==> config.mk <==
export PLATFORM = ihp-sg13g2
export DESIGN_NAME = spi_slave
export DESIGN_NICKNAME = d
export VERILOG_FILES = /design/src/rtl/spi_slave.sv
export SDC_FILE = /design/constraint.sdc
export NUM_CORES = 1
export LEC_CHECK = 0
export ABC_AREA = 1
export BUFFER_PORTS_ARGS = -buffer_cell sg13g2_buf_2
export CORE_ASPECT_RATIO = 0.6
export CORE_MARGIN = 20
export CORE_UTILIZATION = 25
export DETAILED_ROUTE_END_ITERATION = 16
export PLACE_DENSITY_LB_ADDON = 0.1
export RECOVER_POWER = 100
export SLEW_MARGIN = 20
export SYNTH_ARGS = -nofsm -noshare
export SYNTH_HDL_FRONTEND = slang
export SYNTH_SLANG_ARGS = --single-unit
==> constraint.sdc <==
create_clock -name clk -period 1.4 [get_ports clk]
set_clock_uncertainty 0.1 [all_clocks]
set_input_delay 0.28 -clock clk [delete_from_list [all_inputs] [get_ports clk]]
set_output_delay 0.28 -clock clk [all_outputs]
set_load 0.1 [all_outputs]
==> src/rtl/spi_slave.sv <==
// SPI mode-0 slave, MSB first: deserializes MOSI into words, serializes a one-entry buffered word onto MISO.
// Latency: every pin edge acts 3 clk cycles after capture (2 sync flops + 1 edge-detect stage).
// Backpressure: tx_load is honoured only while tx_ready=1; a word consumed from an empty buffer shifts zeros and pulses tx_underrun.
module spi_slave #(
  parameter int N = 8
) (
  input  logic         clk,
  input  logic         rst,
  input  logic         sck,
  input  logic         cs_n,
  input  logic         mosi,
  output logic         miso,
  input  logic [N-1:0] tx_data,
  input  logic         tx_load,
  output logic         tx_ready,
  output logic [N-1:0] rx_data,
  output logic         rx_valid,
  output logic         tx_underrun,
  output logic         busy
);

  localparam int CW = $clog2(N);
  localparam logic [CW-1:0] LAST_BIT = CW'(N - 1);

  typedef enum logic {
    IDLE   = 1'b0,
    ACTIVE = 1'b1
  } state_t;

  state_t state_q;
  state_t state_d;

  // Synchronizer chains; index [1] is the synchronized copy, [2] the previous one for edge detect.
  logic [2:0] sck_sync;
  logic [2:0] cs_sync;
  logic [1:0] mosi_sync;

  logic sel_start;
  logic sel_end;
  logic sck_rise;
  logic sck_fall;
  logic mosi_bit;

  // FSM-decoded actions for this cycle.
  logic consume;
  logic do_rise;
  logic do_fall;
  logic word_done;
  logic clear;

  // Datapath state.
  logic [CW-1:0] bit_cnt;
  logic [N-1:0]  rx_shift;
  logic [N-1:0]  tx_shift;
  logic [N-1:0]  tx_buf;
  logic          tx_full;
  logic          load_ok;

  // Bring sck, cs_n and mosi into the clk domain; cs_n idles high so its chain resets to 1.
  always_ff @(posedge clk or negedge rst) begin
    if (!rst) begin
      sck_sync  <= 3'b000;
      cs_sync   <= 3'b111;
      mosi_sync <= 2'b00;
    end else begin
      sck_sync  <= {sck_sync[1:0], sck};
      cs_sync   <= {cs_sync[1:0], cs_n};
      mosi_sync <= {mosi_sync[0], mosi};
    end
  end

  assign sel_start = cs_sync[2] & ~cs_sync[1];
  assign sel_end   = ~cs_sync[2] & cs_sync[1];
  assign sck_rise  = sck_sync[1] & ~sck_sync[2];
  assign sck_fall  = ~sck_sync[1] & sck_sync[2];
  // mosi has the same sync depth as sck, so this is the value present at the sck edge.
  assign mosi_bit  = mosi_sync[1];

  assign load_ok   = tx_load & ~tx_full;
  assign word_done = do_rise & (bit_cnt == LAST_BIT);

  // State register.
  always_ff @(posedge clk or negedge rst) begin
    if (!rst) begin
      state_q <= IDLE;
    end else begin
      state_q <= state_d;
    end
  end

  // Next state and per-cycle actions; deselect wins over an sck edge seen in the same cycle.
  always_comb begin
    state_d = state_q;
    consume = 1'b0;
    do_rise = 1'b0;
    do_fall = 1'b0;
    clear   = 1'b0;
    case (state_q)
      IDLE: begin
        if (sel_start) begin
          state_d = ACTIVE;
          consume = 1'b1;
        end
      end
      ACTIVE: begin
        if (sel_end) begin
          state_d = IDLE;
          clear   = 1'b1;
        end else begin
          do_rise = sck_rise;
          do_fall = sck_fall;
          // The last rise of a word loads the next word so its MSB is ready before the next fall.
          if (sck_rise && (bit_cnt == LAST_BIT)) begin
            consume = 1'b1;
          end
        end
      end
      default: begin
        state_d = IDLE;
      end
    endcase
  end

  // One-entry transmit buffer: a consume empties it, a load into an empty buffer fills it.
  always_ff @(posedge clk or negedge rst) begin
    if (!rst) begin
      tx_buf  <= '0;
      tx_full <= 1'b0;
    end else if (consume) begin
      // A load coinciding with a consume on an empty buffer bypasses into tx_shift instead.
      tx_full <= 1'b0;
    end else if (load_ok) begin
      tx_buf  <= tx_data;
      tx_full <= 1'b1;
    end
  end

  // Transmit shifter: loaded on consume, shifted on sck fall except at a word boundary.
  always_ff @(posedge clk or negedge rst) begin
    if (!rst) begin
      tx_shift <= '0;
    end else if (clear) begin
      tx_shift <= '0;
    end else if (consume) begin
      if (tx_full) begin
        tx_shift <= tx_buf;
      end else if (tx_load) begin
        tx_shift <= tx_data;
      end else begin
        tx_shift <= '0;
      end
    end else if (do_fall && (bit_cnt != '0)) begin
      tx_shift <= {tx_shift[N-2:0], 1'b0};
    end
  end

  // Underrun pulse: consume found nothing buffered and nothing arriving to bypass.
  always_ff @(posedge clk or negedge rst) begin
    if (!rst) begin
      tx_underrun <= 1'b0;
    end else begin
      tx_underrun <= consume & ~tx_full & ~tx_load;
    end
  end

  // Bit counter, wraps modulo N on each sck rise; cleared on deselect.
  always_ff @(posedge clk or negedge rst) begin
    if (!rst) begin
      bit_cnt <= '0;
    end else if (clear) begin
      bit_cnt <= '0;
    end else if (do_rise) begin
      bit_cnt <= (bit_cnt == LAST_BIT) ? '0 : bit_cnt + CW'(1);
    end
  end

  // Receive shifter; a partial word is dropped on deselect.
  always_ff @(posedge clk or negedge rst) begin
    if (!rst) begin
      rx_shift <= '0;
    end else if (clear) begin
      rx_shift <= '0;
    end else if (do_rise) begin
      rx_shift <= {rx_shift[N-2:0], mosi_bit};
    end
  end

  // Completed-word register and its one-cycle valid pulse.
  always_ff @(posedge clk or negedge rst) begin
    if (!rst) begin
      rx_data  <= '0;
      rx_valid <= 1'b0;
    end else begin
      rx_valid <= word_done;
      if (word_done) begin
        rx_data <= {rx_shift[N-2:0], mosi_bit};
      end
    end
  end

  assign busy     = (state_q == ACTIVE);
  assign miso     = (state_q == ACTIVE) & tx_shift[N-1];
  assign tx_ready = ~tx_full;

endmodule
==> ihp-sg13g2_excerpts/config.mk <==
# From ihp-sg13g2/config.mk (excerpt)
# A value set with ?= is a default, which the design's own settings replace.
export DONT_USE_CELLS += \
sg13g2_lgcp_1 \
sg13g2_sighold \
sg13g2_slgcp_1 \
sg13g2_dfrbp_2
export MIN_ROUTING_LAYER    ?= Metal2
export MAX_ROUTING_LAYER    ?= Metal5
==> ihp-sg13g2_excerpts/tech.lef <==
# From ihp-sg13g2/lef/sg13g2_tech.lef (excerpt)
LAYER Metal1
  TYPE ROUTING ;
  DIRECTION HORIZONTAL ;
  PITCH 0.42 ;
  WIDTH 0.16 ;
END Metal1
LAYER Metal2
  TYPE ROUTING ;
  DIRECTION VERTICAL ;
  PITCH 0.48 ;
  WIDTH 0.20 ;
END Metal2
LAYER Metal3
  TYPE ROUTING ;
  DIRECTION HORIZONTAL ;
  PITCH 0.42 ;
  WIDTH 0.20 ;
END Metal3
LAYER Metal4
  TYPE ROUTING ;
  DIRECTION VERTICAL ;
  PITCH 0.48 ;
  WIDTH 0.20 ;
END Metal4
LAYER Metal5
  TYPE ROUTING ;
  DIRECTION HORIZONTAL ;
  PITCH 0.42 ;
  WIDTH 0.20 ;
END Metal5
# From ihp-sg13g2/lef/sg13g2_stdcell.lef (excerpt)
SITE CoreSite
  CLASS CORE ;
  SIZE 0.48 BY 3.78 ;
END CoreSite
==> ihp-sg13g2_excerpts/setRC.tcl <==
# From ihp-sg13g2/setRC.tcl (excerpt)
# kohm/um and pF/um, for estimates until the routed wires are extracted.
set_layer_rc -layer Metal2 -resistance 2.53519E-03 -capacitance 1.69121E-04
set_layer_rc -layer Metal3 -resistance 1.54329E-03 -capacitance 1.82832E-04
set_layer_rc -layer Metal4 -resistance 6.31424E-04 -capacitance 1.66454E-04
set_layer_rc -layer Metal5 -resistance 6.84051E-04 -capacitance 8.57431E-05
set_wire_rc -signal -resistance 2.07259E-03 -capacitance 1.73072E-04
set_wire_rc -clock -resistance 2.48603E-03 -capacitance 1.44812E-04
==> ihp-sg13g2_excerpts/cells.lib <==
/* An excerpt, not the whole library; the values are those that the flow read. Cells: for some kinds
   of gate, the type with the most total area after synthesis of run 1. It also covers part of the
   worst setup path after layout of run 1. Delay tables are given for some arcs of that path.
   Everything else is left out. */
/* ihp-sg13g2/lib/sg13g2_stdcell_typ_1p20V_25C.lib */
library (sg13g2_stdcell_typ_1p20V_25C) {
  delay_model : table_lookup;
  capacitive_load_unit (1,pf);
  leakage_power_unit : "1pW";
  time_unit : "1ns";
  voltage_unit : "1V";
  input_threshold_pct_fall : 50;
  input_threshold_pct_rise : 50;
  nom_temperature : 25;
  nom_voltage : 1.2;
  output_threshold_pct_fall : 50;
  output_threshold_pct_rise : 50;
  slew_lower_threshold_pct_fall : 20;
  slew_lower_threshold_pct_rise : 20;
  slew_upper_threshold_pct_fall : 80;
  slew_upper_threshold_pct_rise : 80;
  operating_conditions (sg13g2_stdcell_typ_1p20V_25C) {
    process : 1;
    temperature : 25;
    voltage : 1.2;
  }
  lu_table_template (TIMING_DELAY_7x7ds1) {
    variable_1 : input_net_transition;
    variable_2 : total_output_net_capacitance;
  }
  cell (sg13g2_buf_1) {
    area : 7.2576;
    pin (X) {
      direction : "output";
      function : "A";
      timing () {
        related_pin : "A";
        timing_sense : positive_unate;
        timing_type : combinational;
        cell_rise (TIMING_DELAY_7x7ds1) {
          index_1 ("0.0186, 0.0966, 0.174, 0.3294, 0.6408, 1.263, 2.5074");
          index_2 ("0.001, 0.0234, 0.039, 0.0648, 0.108, 0.18, 0.3");
          values ( \
            "0.0497009, 0.115315, 0.158891, 0.230819, 0.350969, 0.551218, 0.884669", \
            "0.0829743, 0.149228, 0.192875, 0.26469, 0.385024, 0.585176, 0.91895", \
            "0.103788, 0.170779, 0.214343, 0.286279, 0.406452, 0.606907, 0.940268", \
            "0.132908, 0.202704, 0.246186, 0.317797, 0.437829, 0.63809, 0.971759", \
            "0.172056, 0.249008, 0.292117, 0.363637, 0.483223, 0.683356, 1.01661", \
            "0.224761, 0.315172, 0.358203, 0.429152, 0.5489, 0.747993, 1.08054", \
            "0.295565, 0.406667, 0.45348, 0.525325, 0.64542, 0.845755, 1.1786" \
          );
        }
      }
    }
    pin (A) {
      direction : "input";
      capacitance : 0.00226339;
    }
  }
  cell (sg13g2_dfrbpq_1) {
    area : 48.9888;
    cell_leakage_power : 510.516;
    pin (Q) {
      direction : "output";
      function : "IQ";
    }
    pin (CLK) {
      direction : "input";
      capacitance : 0.00276968;
    }
    pin (D) {
      direction : "input";
      capacitance : 0.00141962;
    }
    pin (RESET_B) {
      direction : "input";
      capacitance : 0.00508666;
    }
    ff (IQ,IQN) {
      clear : "RESET_B'";
      clocked_on : "CLK";
      next_state : "D";
    }
  }
  cell (sg13g2_nand2_1) {
    area : 7.2576;
    cell_leakage_power : 81.2456;
    pin (Y) {
      direction : "output";
      function : "!(A*B)";
    }
    pin (A) {
      direction : "input";
      capacitance : 0.00288593;
    }
    pin (B) {
      direction : "input";
      capacitance : 0.00297812;
    }
  }
  cell (sg13g2_nor2_1) {
    area : 7.2576;
    pin (Y) {
      direction : "output";
      function : "!(A+B)";
      timing () {
        related_pin : "B";
        timing_sense : negative_unate;
        timing_type : combinational;
        cell_rise (TIMING_DELAY_7x7ds1) {
          index_1 ("0.0186, 0.0966, 0.174, 0.3294, 0.6408, 1.263, 2.5074");
          index_2 ("0.001, 0.0234, 0.039, 0.0648, 0.108, 0.18, 0.3");
          values ( \
            "0.0354437, 0.167884, 0.257977, 0.406183, 0.654438, 1.06774, 1.75696", \
            "0.0583183, 0.203188, 0.293381, 0.442158, 0.690831, 1.10461, 1.79402", \
            "0.0706742, 0.236449, 0.327929, 0.476635, 0.725244, 1.14, 1.82824", \
            "0.0875366, 0.294866, 0.395804, 0.54924, 0.798443, 1.21217, 1.90141", \
            "0.110238, 0.382659, 0.507416, 0.682432, 0.944948, 1.36212, 2.05097", \
            "0.139966, 0.503209, 0.664244, 0.885028, 1.19355, 1.64636, 2.34522", \
            "0.178398, 0.659607, 0.878351, 1.16965, 1.5666, 2.11326, 2.89652" \
          );
        }
      }
    }
    pin (A) {
      direction : "input";
      capacitance : 0.00304068;
    }
    pin (B) {
      direction : "input";
      capacitance : 0.00291906;
    }
  }
  cell (sg13g2_o21ai_1) {
    area : 9.072;
    cell_leakage_power : 126.64;
    pin (Y) {
      direction : "output";
      function : "!((A1+A2)*B1)";
    }
    pin (A1) {
      direction : "input";
      capacitance : 0.00337155;
    }
    pin (A2) {
      direction : "input";
      capacitance : 0.0033406;
    }
    pin (B1) {
      direction : "input";
      capacitance : 0.00320963;
    }
  }
}
# --- Yosys cells after proc, flatten, opt, wreduce, memory -nomap -nowiden ---
# Cells that the tools add are included.
totals:
  regBits: 46
  input_bits: 14
  out_inout_bits: 13
  wordCells: 62
op_classes:
  addsub: 1
  eq_ne: 1
  n_mux: 24
  bitwise: 17
  n_reduce_logical: 7
ops:
  columns: ["cell", "n"]
  rows:
  - ["two-way mux 8 bit", 5]
  - ["two-way mux 7 bit", 2]
  - ["two-way mux 1 bit", 12]
  - ["bitwise AND 1 bit", 9]
  - ["two-way mux 3 bit", 3]
  - ["inverter 1 bit", 8]
  - ["nonzero test 3 bit", 2]
  - ["one-hot mux 1 bit (2 select lines)", 2]
  - ["nonzero test 2 bit", 2]
  - ["adder 3 x 1 -> 3 bit, second input constant", 1]
  - ["== test 3 bit, second input constant", 1]
  - ["logical AND 1 bit", 2]
  - ["AND reduction 2 bit", 1]

# --- Logic depth before layout (Yosys ltp) ---
# Gate-level depths: netlist of run 1.
logic_depth:
  word_depth: 8
  depth_mapped: 10
  ltp_nobuf: 8

# --- Worst setup path after synthesis of run 1 ---
# Ideal clock, no wire load.
synth_timing:
  path_type: "register to register"
  startpoint: "register state_q (netlist: busy)"
  endpoint: "register tx_buf[6]"
  arrival_ps: 1188
  t_required_ps: 1174
  slack_ps: -15
  stages_incl_launch_ff: 10
  path_buffers: 3
  period_less_slack_ps: 1415
  cell_sequence: "dfrbpq_1 -> inv_2 -> nand3_1 -> buf_2 -> nand2_2 -> buf_8 -> nor2b_2 -> buf_8 -> nand2_2 -> o21ai_1"
synth_via:
  elab_chain_len: 4
synth_lines:
  columns: ["element", "line", "text"]
  rows:
  - ["from (decl)", "30", "state_t state_q;"]
  - ["from (signal assigned)", "87", "state_q <= state_d;"]
  - ["inverter 1 bit", null, null]
  - ["one-hot mux 1 bit (2 select lines) (*)", "98", "case (state_q)"]
  - ["inverter 1 bit (no line) (*)", null, null]
  - ["AND reduction 2 bit (no line) (*)", null, null]
  - ["to (signal assigned)", "133", "tx_buf <= tx_data;"]
  - ["to (decl)", "55", "logic [N-1:0] tx_buf;"]
# Every way passes the cells marked *; elsewhere a longest branch is shown, timed or not.
# A chain may end at the register's enable or synchronous reset.

# --- Final worst setup path of run 1 ---
layout_timing:
  startpoint: "register bit_cnt[0]"
  endpoint: "register tx_shift[3]"
layout_via:
  elab_chain_len: 7
  elab_cells_between_ends: 10
  cone_classes: "eq/ne (1); mux (5); reduce/logical (4)"
layout_lines:
  columns: ["element", "line", "text"]
  rows:
  - ["from (decl)", "52", "logic [CW-1:0] bit_cnt;"]
  - ["from (signal assigned)", "173", "bit_cnt <= (bit_cnt == LAST_BIT) ? '0 : bit_cnt + CW'(1);"]
  - ["== test 3 bit", "113", "if (sck_rise && (bit_cnt == LAST_BIT)) begin"]
  - ["logical AND 1 bit", "113", null]
  - ["two-way mux 1 bit", "113", null]
  - ["two-way mux 1 bit", "106", "if (sel_end) begin"]
  - ["one-hot mux 1 bit (2 select lines)", "98", null]
  - ["two-way mux 8 bit", "144", "end else if (consume) begin"]
  - ["two-way mux 8 bit", "142", "end else if (clear) begin"]
  - ["to (signal assigned)", "146", "tx_shift <= tx_buf;"]
  - ["to (signal assigned)", "148", "tx_shift <= tx_data;"]
  - ["to (signal assigned)", "153", "tx_shift <= {tx_shift[N-2:0], 1'b0};"]
  - ["to (decl)", "54", "logic [N-1:0] tx_shift;"]
# Several ways; a longest one is shown, not always the timed one.

# --- The excerpt's cells in the synthesized netlist of run 1 ---
synth_cells_by_type:
  columns: ["cell", "n", "area_um2"]
  rows:
  - ["dfrbpq_1", 46, 2253.5]
  - ["nand2_1", 67, 486.3]
  - ["o21ai_1", 31, 281.2]
  - ["nor2_1", 8, 58.1]
  - ["types not in the excerpt (16)", 62, 540.7]
  - ["all cells", 214, 3619.7]

# --- Worst setup path after layout of run 1, arc by arc ---
# Extracted parasitics: loads include the wires, and delays are computed at the effective capacitance, not at the whole load.
layout_launch:
  path_type: "register to register"
  launch_clk_at_ns: 0.1727
layout_arcs:
  columns: ["cell", "arc", "edges", "wire_delay_in_ns", "input_slew_ns", "load_cap_pF", "arc_delay_ns", "out_arrival_ns"]
  rows:
  - ["dfrbpq_1", "CLK -> Q", "rise -> rise", 0.0000, 0.0310, 0.0164, 0.2071, 0.3798]
  - ["nand2_1", "B -> Y", "rise -> fall", 0.0001, 0.0746, 0.0080, 0.0845, 0.4644]
  - ["nor2_1", "B -> Y", "fall -> rise", 0.0000, 0.0628, 0.0039, 0.0663, 0.5307]
  - ["nand3_1", "B -> Y", "rise -> fall", 0.0000, 0.0572, 0.0154, 0.1560, 0.6867]
  - ["nand2_2", "B -> Y", "fall -> rise", 0.0002, 0.1506, 0.0242, 0.1080, 0.7949]
  - ["buf_1", "A -> X", "rise -> rise", 0.0005, 0.0828, 0.0224, 0.1400, 0.9354]
  - ["nand2_1", "A -> Y", "rise -> fall", 0.0003, 0.0988, 0.0052, 0.0745, 1.0102]
  - ["nand2_1", "A -> Y", "fall -> rise", 0.0000, 0.0538, 0.0051, 0.0456, 1.0558]
  - ["nand2_1", "B -> Y", "rise -> fall", 0.0000, 0.0437, 0.0043, 0.0572, 1.1130]
  - ["nand2_1", "A -> Y", "fall -> rise", 0.0000, 0.0594, 0.0028, 0.0397, 1.1527]
layout_capture:
  arrival_ns: 1.1528
  t_required_ns: 1.3583
  slack_ns: 0.2055

==> key figures, run 1 <==
Status
  – Status: finished clean

Floorplan
  – Core Footprint: 13480 um^2
  – Die X-Extent: between 150 and 200 um
  – Die span in y: 133.2 um
  – Area of the die: 26020 um^2
  – Number of top-level design ports: 27
  – Initial Util: 26.85%
  – Total number of tap cells: 0
  – Std cell rows: 23

Power
  – Worst supply voltage drop on vdd: 7.160 mV
  – Proportion of power drawn by flip-flops and latches: 63.6%
  – Cell Pwr Density: 831.9 nW/um^2
  – Logic gate share of total power: about an eighth
  – Net switching component of the power: 677.8 uW
  – Standby leakage power: roughly 0.6 uW
  – Share of total power in the clock network: 23.6%
  – Switching fraction of total power: 19.83%
  – Internal: 2740 uW
  – Total power: ~3400 uW

Clock tree
  – Number of buffers on the longest clock path: 2
  – CTS HTree Levels: 3
  – Count of clock tree sinks: 46
  – Source-to-sink clock delay at the later pin of the worst-skew pair: 170 ps
  – Clock-pin transition on the worst setup and hold timing paths: 30 ps
  – Count of hold-fix buffers inserted at cts: 0
  – Clock Root Buffer: buf_8
  – Number of instances resized during post-cts repair: 0
  – TritonCTS clock tree: built
  – Number of buffers added by the clock tree synthesis step: 9

Cells and area
  – Antenna Diode Count: 0
  – Fraction of layout cells with a size suffix above 1: 11.28%
  – Final cell area excluding filler cells: a little over 4000 um^2
  – Fraction of the core area covered by cells at the end of the flow: 30.49%
  – Commonest cells after routing, fill and taps aside: nand2_1 (68), dfrbpq_1 (45), buf_1 (34), o21ai_1 (31), inv_1 (27)
  – Layout-stage area growth over the synthesis result: 13.53%
  – Fin nets: 280
  – Most common library cell in the layout ignoring fill and taps: nand2_1

Global route
  – Vias in the first global route: 1692
  – All-layer global routing usage: about 3.5%
  – Maximum number of pins on one net before global-route repair: 9
  – Initial antenna violation count: 0
  – First-pass GRT wire length: 10270 um
  – Sum of overflow across all layers after global routing: 0

Synth
  – Sequential fraction of the synthesis area: 62.26%
  – Post-synthesis instance area: 3620 um^2
  – Count of unique library cells instantiated by Yosys: 20
  – Cells after Synth: 214
  – Post-synthesis average cell area: 16.91 um^2
  – Warnings from Yosys: 1
  – Synthesized flop and latch total: 46
  – Synthesized net count: 228

Detailed routing
  – Detailed Routing Iterations Pass 1: 4
  – Avg WL per Cell: 23.18 um
  – Residual DRC count: 0
  – Count of vias placed by the detailed router: 1470
  – Post-DR vias/cell: around 5.5
  – 1st-iter DRT viols: 46
  – Residual antenna-violating net count after detailed routing: 0
  – Wire length after detailed routing: 6165 um

Placement
  – GPL Wtd Cong: 0.4862
  – DP Wirelength: about 4700 um
  – Number of port buffers: 26
  – Area after DPL: 3923 um^2

Worst setup path
  – Critical path launch point: bit_cnt[0]$_DFFE_PN0P_
  – Maximum fanout encountered on the critical timing path: 5
  – Startpoint of the worst register-to-register path: bit_cnt[0]$_DFFE_PN0P_
  – Req. time, crit path: roughly 1400 ps
  – Kind of capture point of the worst setup path: flip-flop
  – Critical path class: flip-flop to flip-flop
  – Launching element type of the critical path: flip-flop
  – Data arrival time of the critical path: 1150 ps

STA
  – Max-slew violation count: 0
  – Number of max-fanout violations in the final report: 0
  – Final Hold Fails: 0
  – Endpoints failing setup: 0
  – Aggregate negative setup slack: 0 ps
  – Final Critical Period: ~1200 ps
  – Slew HR: 83.03%
  – RSZ-0062 raised after global routing: false
  – Measured slew at the worst slew-check pin: 425.6 ps
  – Achievable clock frequency: 837.2 MHz
  – Ratio of final minimum period to clock period: 85.32%
  – Hold Worst Slack: slightly above 90 ps

Min path
  – Tightest Hold Check Type: flip-flop to flip-flop
  – Start point of the worst hold path: cs_sync[0]$_DFF_PN1_

Job
  – Number of max-cap violations: 0
-- synth_stat cells --
library cell / n / area [um^2]
nand2_2: 4 / 43.55
mux2_1: 1 / 18.14
a21oi_2: 1 / 14.52
o21ai_1: 31 / 281.2
nand3_1: 9 / 81.65
nor2b_2: 3 / 38.10
inv_2: 1 / 7.258
inv_4: 1 / 10.89
nand2_1: 67 / 486.3
a21oi_1: 3 / 27.22
buf_8: 2 / 47.17
buf_4: 1 / 14.52
buf_2: 3 / 27.22
nor2_1: 8 / 58.06
inv_1: 25 / 136.1
a22oi_1: 1 / 10.85
nand2b_1: 1 / 9.072
dfrbpq_1: 46 / 2253
nor3_1: 4 / 36.29
nor2b_1: 2 / 18.14
-- repair_timing --
item | 4_1_cts | 5_1_grt
endpoints found under the hold margin | 0 | 0
setup buffers | 0 | 2
setup endpoints to repair | 0 | 1
-- worst max-delay path, cell delays in order (launching register included) --
cell and delay (ps):
dfrbpq_1 210, nand2_1 80, nor2_1 70, nand3_1 160, nand2_2 110, buf_1 140
nand2_1 70, nand2_1 50, nand2_1 60, nand2_1 40
-- power groups by stage --
stage / Clock (uW) / Sequential, uW / Combinational (uW)
after floorplan: 0 / 2200 / 312
after global placement: 0 / 2200 / 452
after detailed placement: 0 / 2200 / 448
after CTS: 836 / 2180 / 451
after global routing: 878 / 2190 / 500
final: 808 / 2180 / 435
-- flip-flops by register name, summed over array words and instances (netlist names), 2 cells and up --
name / count
sck_sync: 3
tx_buf: 8
cs_sync: 3
tx_shift: 8
bit_cnt: 3
rx_shift: 7
rx_data: 8
mosi_sync: 2
-- final timing paths --
kind	to	slack, ps	cells past startpoint
worst max register to register	tx_shift[3]$_DFFE_PN0P_	210	9
max in group asynchronous	sck_sync[1]$_DFF_PN0_	330	3
worst max-delay path	tx_shift[3]$_DFFE_PN0P_	210	9
worst min register to register	cs_sync[1]$_DFF_PN1_	90	0
worst min-delay path	cs_sync[1]$_DFF_PN1_	90	0
min in group asynchronous	tx_shift[4]$_DFFE_PN0P_	330	1
-- metrics by stage --
step	cells	worst slack (ps)
6_report	266	205.5
5_1_grt	266	73.19
4_1_cts	264	155.3
3_5_place_dp	253	148.3
3_3_place_gp	253	141.6
2_1_floorplan	214	154.1
-- cell families (layout without fill, tap and decap cells) --
family	after synthesis	after routing	share of synthesized area [%]
and+or+nand+nor	98	98	21.30
DFF	46	46	62.26
AOI/OAI and AO/OA	36	36	9.222
buffers and inverters	33	85	6.717
muxes	1	1	0.5013
-- routing by layer --
| metal | share of wire [%] | track usage [%] | routed length [um] | vias to the layer above |
|---|---|---|---|---|
| Metal5 | 0 | 0 | 0 | - |
| Metal4 | 0 | 0 | 0 | 0 |
| Metal3 | 49 | 6.334 | 3014 | 0 |
| Metal2 | 51 | 8.038 | 3150 | 652 |
| Metal1 | - | - | - | 818 |
-- cell type report --
class | instances | area [um^2]
clock inverter | 2 | 10.89
inverter | 27 | 154.2
clock buffer | 9 | 212.3
timing repair buffer | 47 | 364.7
multi-input combinational | 135 | 1112
fill | 912 | 9370
sequential | 46 | 2255
Power figures use the tool's default switching activity.
==> inputs of run 2 (changes only) <==
--- a/config.mk
+++ b/config.mk
@@ -6,12 +6,12 @@
 export NUM_CORES = 1
 export LEC_CHECK = 0
 export ABC_AREA = 1
-export BUFFER_PORTS_ARGS = -buffer_cell sg13g2_buf_2
+export BUFFER_PORTS_ARGS = -buffer_cell sg13g2_buf_4
 export CORE_ASPECT_RATIO = 0.6
 export CORE_MARGIN = 20
 export CORE_UTILIZATION = 25
 export DETAILED_ROUTE_END_ITERATION = 16
-export PLACE_DENSITY_LB_ADDON = 0.1
+export PLACE_DENSITY = 0.5
 export RECOVER_POWER = 100
 export SLEW_MARGIN = 20
 export SYNTH_ARGS = -nofsm -noshare
==> run 2 against run 1 <==
Net effect:
- sequential power hardly changed
- die area stayed put
- global-route usage shrank 0.079 points
- total power is 1.7% higher
- utilization up 0.89 points
- routed wire length up 1.8%
- critical path depth stayed put
- critical endpoint is now tx_shift[2]$_DFFE_PN0P_
- largest cell class unchanged
- largest power group unchanged
==> key figures, run 2 (synthesis results as in run 1) <==
Worst setup path
  – Series of cell instances along the critical path: nand2_1 > nor2_1 > nand3_1 > buf_1 > buf_1 > nand3_1 > nand2_1 > nand2_1 > nand2_1
  – RR Endpoint: tx_shift[2]$_DFFE_PN0P_
  – Reg2reg setup slack: 170 ps
  – Critical path class: flip-flop to flip-flop
  – Most Frequent Cell on Critical Path: nand2_1
  – Data arrival time of the critical path: 1190 ps
  – Kind of capture point of the worst setup path: flip-flop
  – Slowest Stage Delay on Critical Path: 200 ps
  – Critical Path Sink: tx_shift[2]$_DFFE_PN0P_
  – Cell count of the worst reg-to-reg path: 9
  – Slowest cell on the critical path: dfrbpq_1
  – Startpoint of the worst register-to-register path: bit_cnt[0]$_DFFE_PN0P_
  – Critical path launch point: bit_cnt[0]$_DFFE_PN0P_
  – Req. time, crit path: 1360 ps
  – Maximum fanout encountered on the critical timing path: 7
  – Launching element type of the critical path: flip-flop

Power
  – Share of total power in the clock network: 24.6%
  – Net switching component of the power: 687.3 uW
  – Proportion of power drawn by flip-flops and latches: about 63%
  – Worst supply voltage drop on vdd: 13.95 mV
  – Internal: ~2800 uW
  – Logic gate share of total power: 12.9%
  – Switching fraction of total power: between 10% and 20%
  – Cell Pwr Density: 822.2 nW/um^2
  – Standby leakage power: 0.5925 uW

Global route
  – All-layer global routing usage: 3.468%
  – Metal2 track utilization from global routing: 7.216%
  – Initial antenna violation count: 0
  – Metal4 demand-to-capacity share in global routing: 0%
  – Busiest layer in global routing: Metal2
  – Vias in the first global route: 1667
  – Maximum number of pins on one net before global-route repair: 9
  – Metal3 demand-to-capacity share in global routing: 6.675%
  – Sum of overflow across all layers after global routing: 0
  – First-pass GRT wire length: approximately 10000 um

Placement
  – DP Wirelength: 4773 um
  – Number of cells after detailed placement: 255
  – Number of port buffers: 26
  – GPL Wtd Cong: 0.4923

Floorplan
  – Number of top-level design ports: 27
  – Core Footprint: 13480 um^2
  – Std cell rows: 23
  – Die span in y: roughly 130 um
  – Initial Util: 26.85%
  – Area of the die: 26020 um^2
  – Total number of tap cells: 0
  – Die X-Extent: 195.3 um

Clock tree
  – TritonCTS clock tree: built
  – Clock-pin transition on the worst setup and hold timing paths: 30 ps
  – Number of buffers added by the clock tree synthesis step: 9
  – Number of buffers added for setup after CTS: 0
  – Clock Root Buffer: buf_8
  – Count of hold-fix buffers inserted at cts: 0
  – Number of instances resized during post-cts repair: 0
  – Source-to-sink clock delay at the later pin of the worst-skew pair: roughly 170 ps
  – CTS HTree Levels: 3
  – Number of buffers on the longest clock path: 2
  – Count of clock tree sinks: 46

Cells and area
  – Fraction of the core area covered by cells at the end of the flow: 31.38%
  – Layout-stage area growth over the synthesis result: 16.84%
  – Fraction of layout cells with a size suffix above 1: 9.963%
  – Post-Layout Cell Count: 271
  – Filler Cells Inserted: 913
  – Registers with the most flip-flops: rx_data (8), tx_buf (8), tx_shift (8)
  – Fin nets: 280
  – Most common library cell in the layout ignoring fill and taps: nand2_1
  – Antenna Diode Count: 0
  – Commonest cells after routing, fill and taps aside: nand2_1 (68), dfrbpq_1 (46), buf_1 (39), o21ai_1 (31), inv_1 (28)

STA
  – Measured slew at the worst slew-check pin: 426.9 ps
  – Max-slew violation count: 0
  – RSZ-0062 raised after global routing: false
  – Final Hold Fails: 0
  – Slew HR: about 83%
  – Endpoints failing setup: 0
  – Aggregate negative setup slack: 0 ps
  – Final Critical Period: 1235 ps
  – Ratio of final minimum period to clock period: 88.20%
  – Achievable clock frequency: 809.9 MHz
  – Number of max-fanout violations in the final report: 0

Detailed routing
  – Avg WL per Cell: 23.15 um
  – Count of vias placed by the detailed router: 1480
  – Post-DR vias/cell: 5.461
  – Wire length after detailed routing: roughly 6300 um
  – 1st-iter DRT viols: 31
  – Detailed Routing Iterations Pass 1: 4
  – Residual antenna-violating net count after detailed routing: 0
  – Residual DRC count: 0

Status
  – Status: finished clean

Job
  – Number of max-cap violations: 0

Min path
  – Tightest Hold Check Type: flip-flop to flip-flop
-- run 2: how the worst min path moves through the flow --
stage | startpoint | end | depth (start not counted)
final | cs_sync[0]$_DFF_PN1_ | cs_sync[1]$_DFF_PN1_ | 0
after global routing | cs_sync[0]$_DFF_PN1_ | cs_sync[1]$_DFF_PN1_ | 0
after CTS | mosi | mosi_sync[0]$_DFF_PN0_ | 1
after detailed placement | cs_sync[0]$_DFF_PN1_ | cs_sync[1]$_DFF_PN1_ | 0
after global placement | mosi_sync[0]$_DFF_PN0_ | mosi_sync[1]$_DFF_PN0_ | 0
after floorplan | cs_sync[0]$_DFF_PN1_ | cs_sync[1]$_DFF_PN1_ | 0
-- run 2: critical path: cells and delay by family (launching register included) --
kind / cells / cell delay, ps
buf+inv: 2 / 290
flops: 1 / 200
simple gates: 7 / 520
-- run 2: stage by stage --
step	total power [uW]	hold slack (ps)	worst slack (ps)	area, um^2
detailed placement	2664	86.88	151.7	4090
global route	3619	96.39	40.26	4229
CTS	3535	76.36	168.6	4349
global placement	2669	85.67	167.8	4090
finish	3478	92.89	165.2	4229
floorplan	2511	83.58	154.1	3622
-- run 2: routing by layer --
layer   part of all wire (%)  vias up  wire length (um)
Metal5                     0        -                 0
Metal4                 0.048        0                 3
Metal3                    51        2              3216
Metal2                    49      655              3053
Metal1                     -      823                 -
-- run 2: final cells by class --
type | count | area, um^2 | area share [%]
flip-flops and latches | 46 | 2253 | 53.28
clock buffers | 14 | 248.6 | 5.877
clock inverters | 2 | 10.89 | 0.2574
repair buffers | 47 | 444.5 | 10.51
multi-input cells | 135 | 1119 | 26.47
inverters | 27 | 152.4 | 3.604
-- run 2: power by group through the flow --
stage | logic (uW) | registers, uW | clock network [uW]
6_report | 448 | 2170 | 856
5_1_grt | 506 | 2190 | 924
4_1_cts | 472 | 2180 | 884
3_5_place_dp | 468 | 2200 | 0
3_3_place_gp | 473 | 2200 | 0
2_1_floorplan | 312 | 2200 | 0
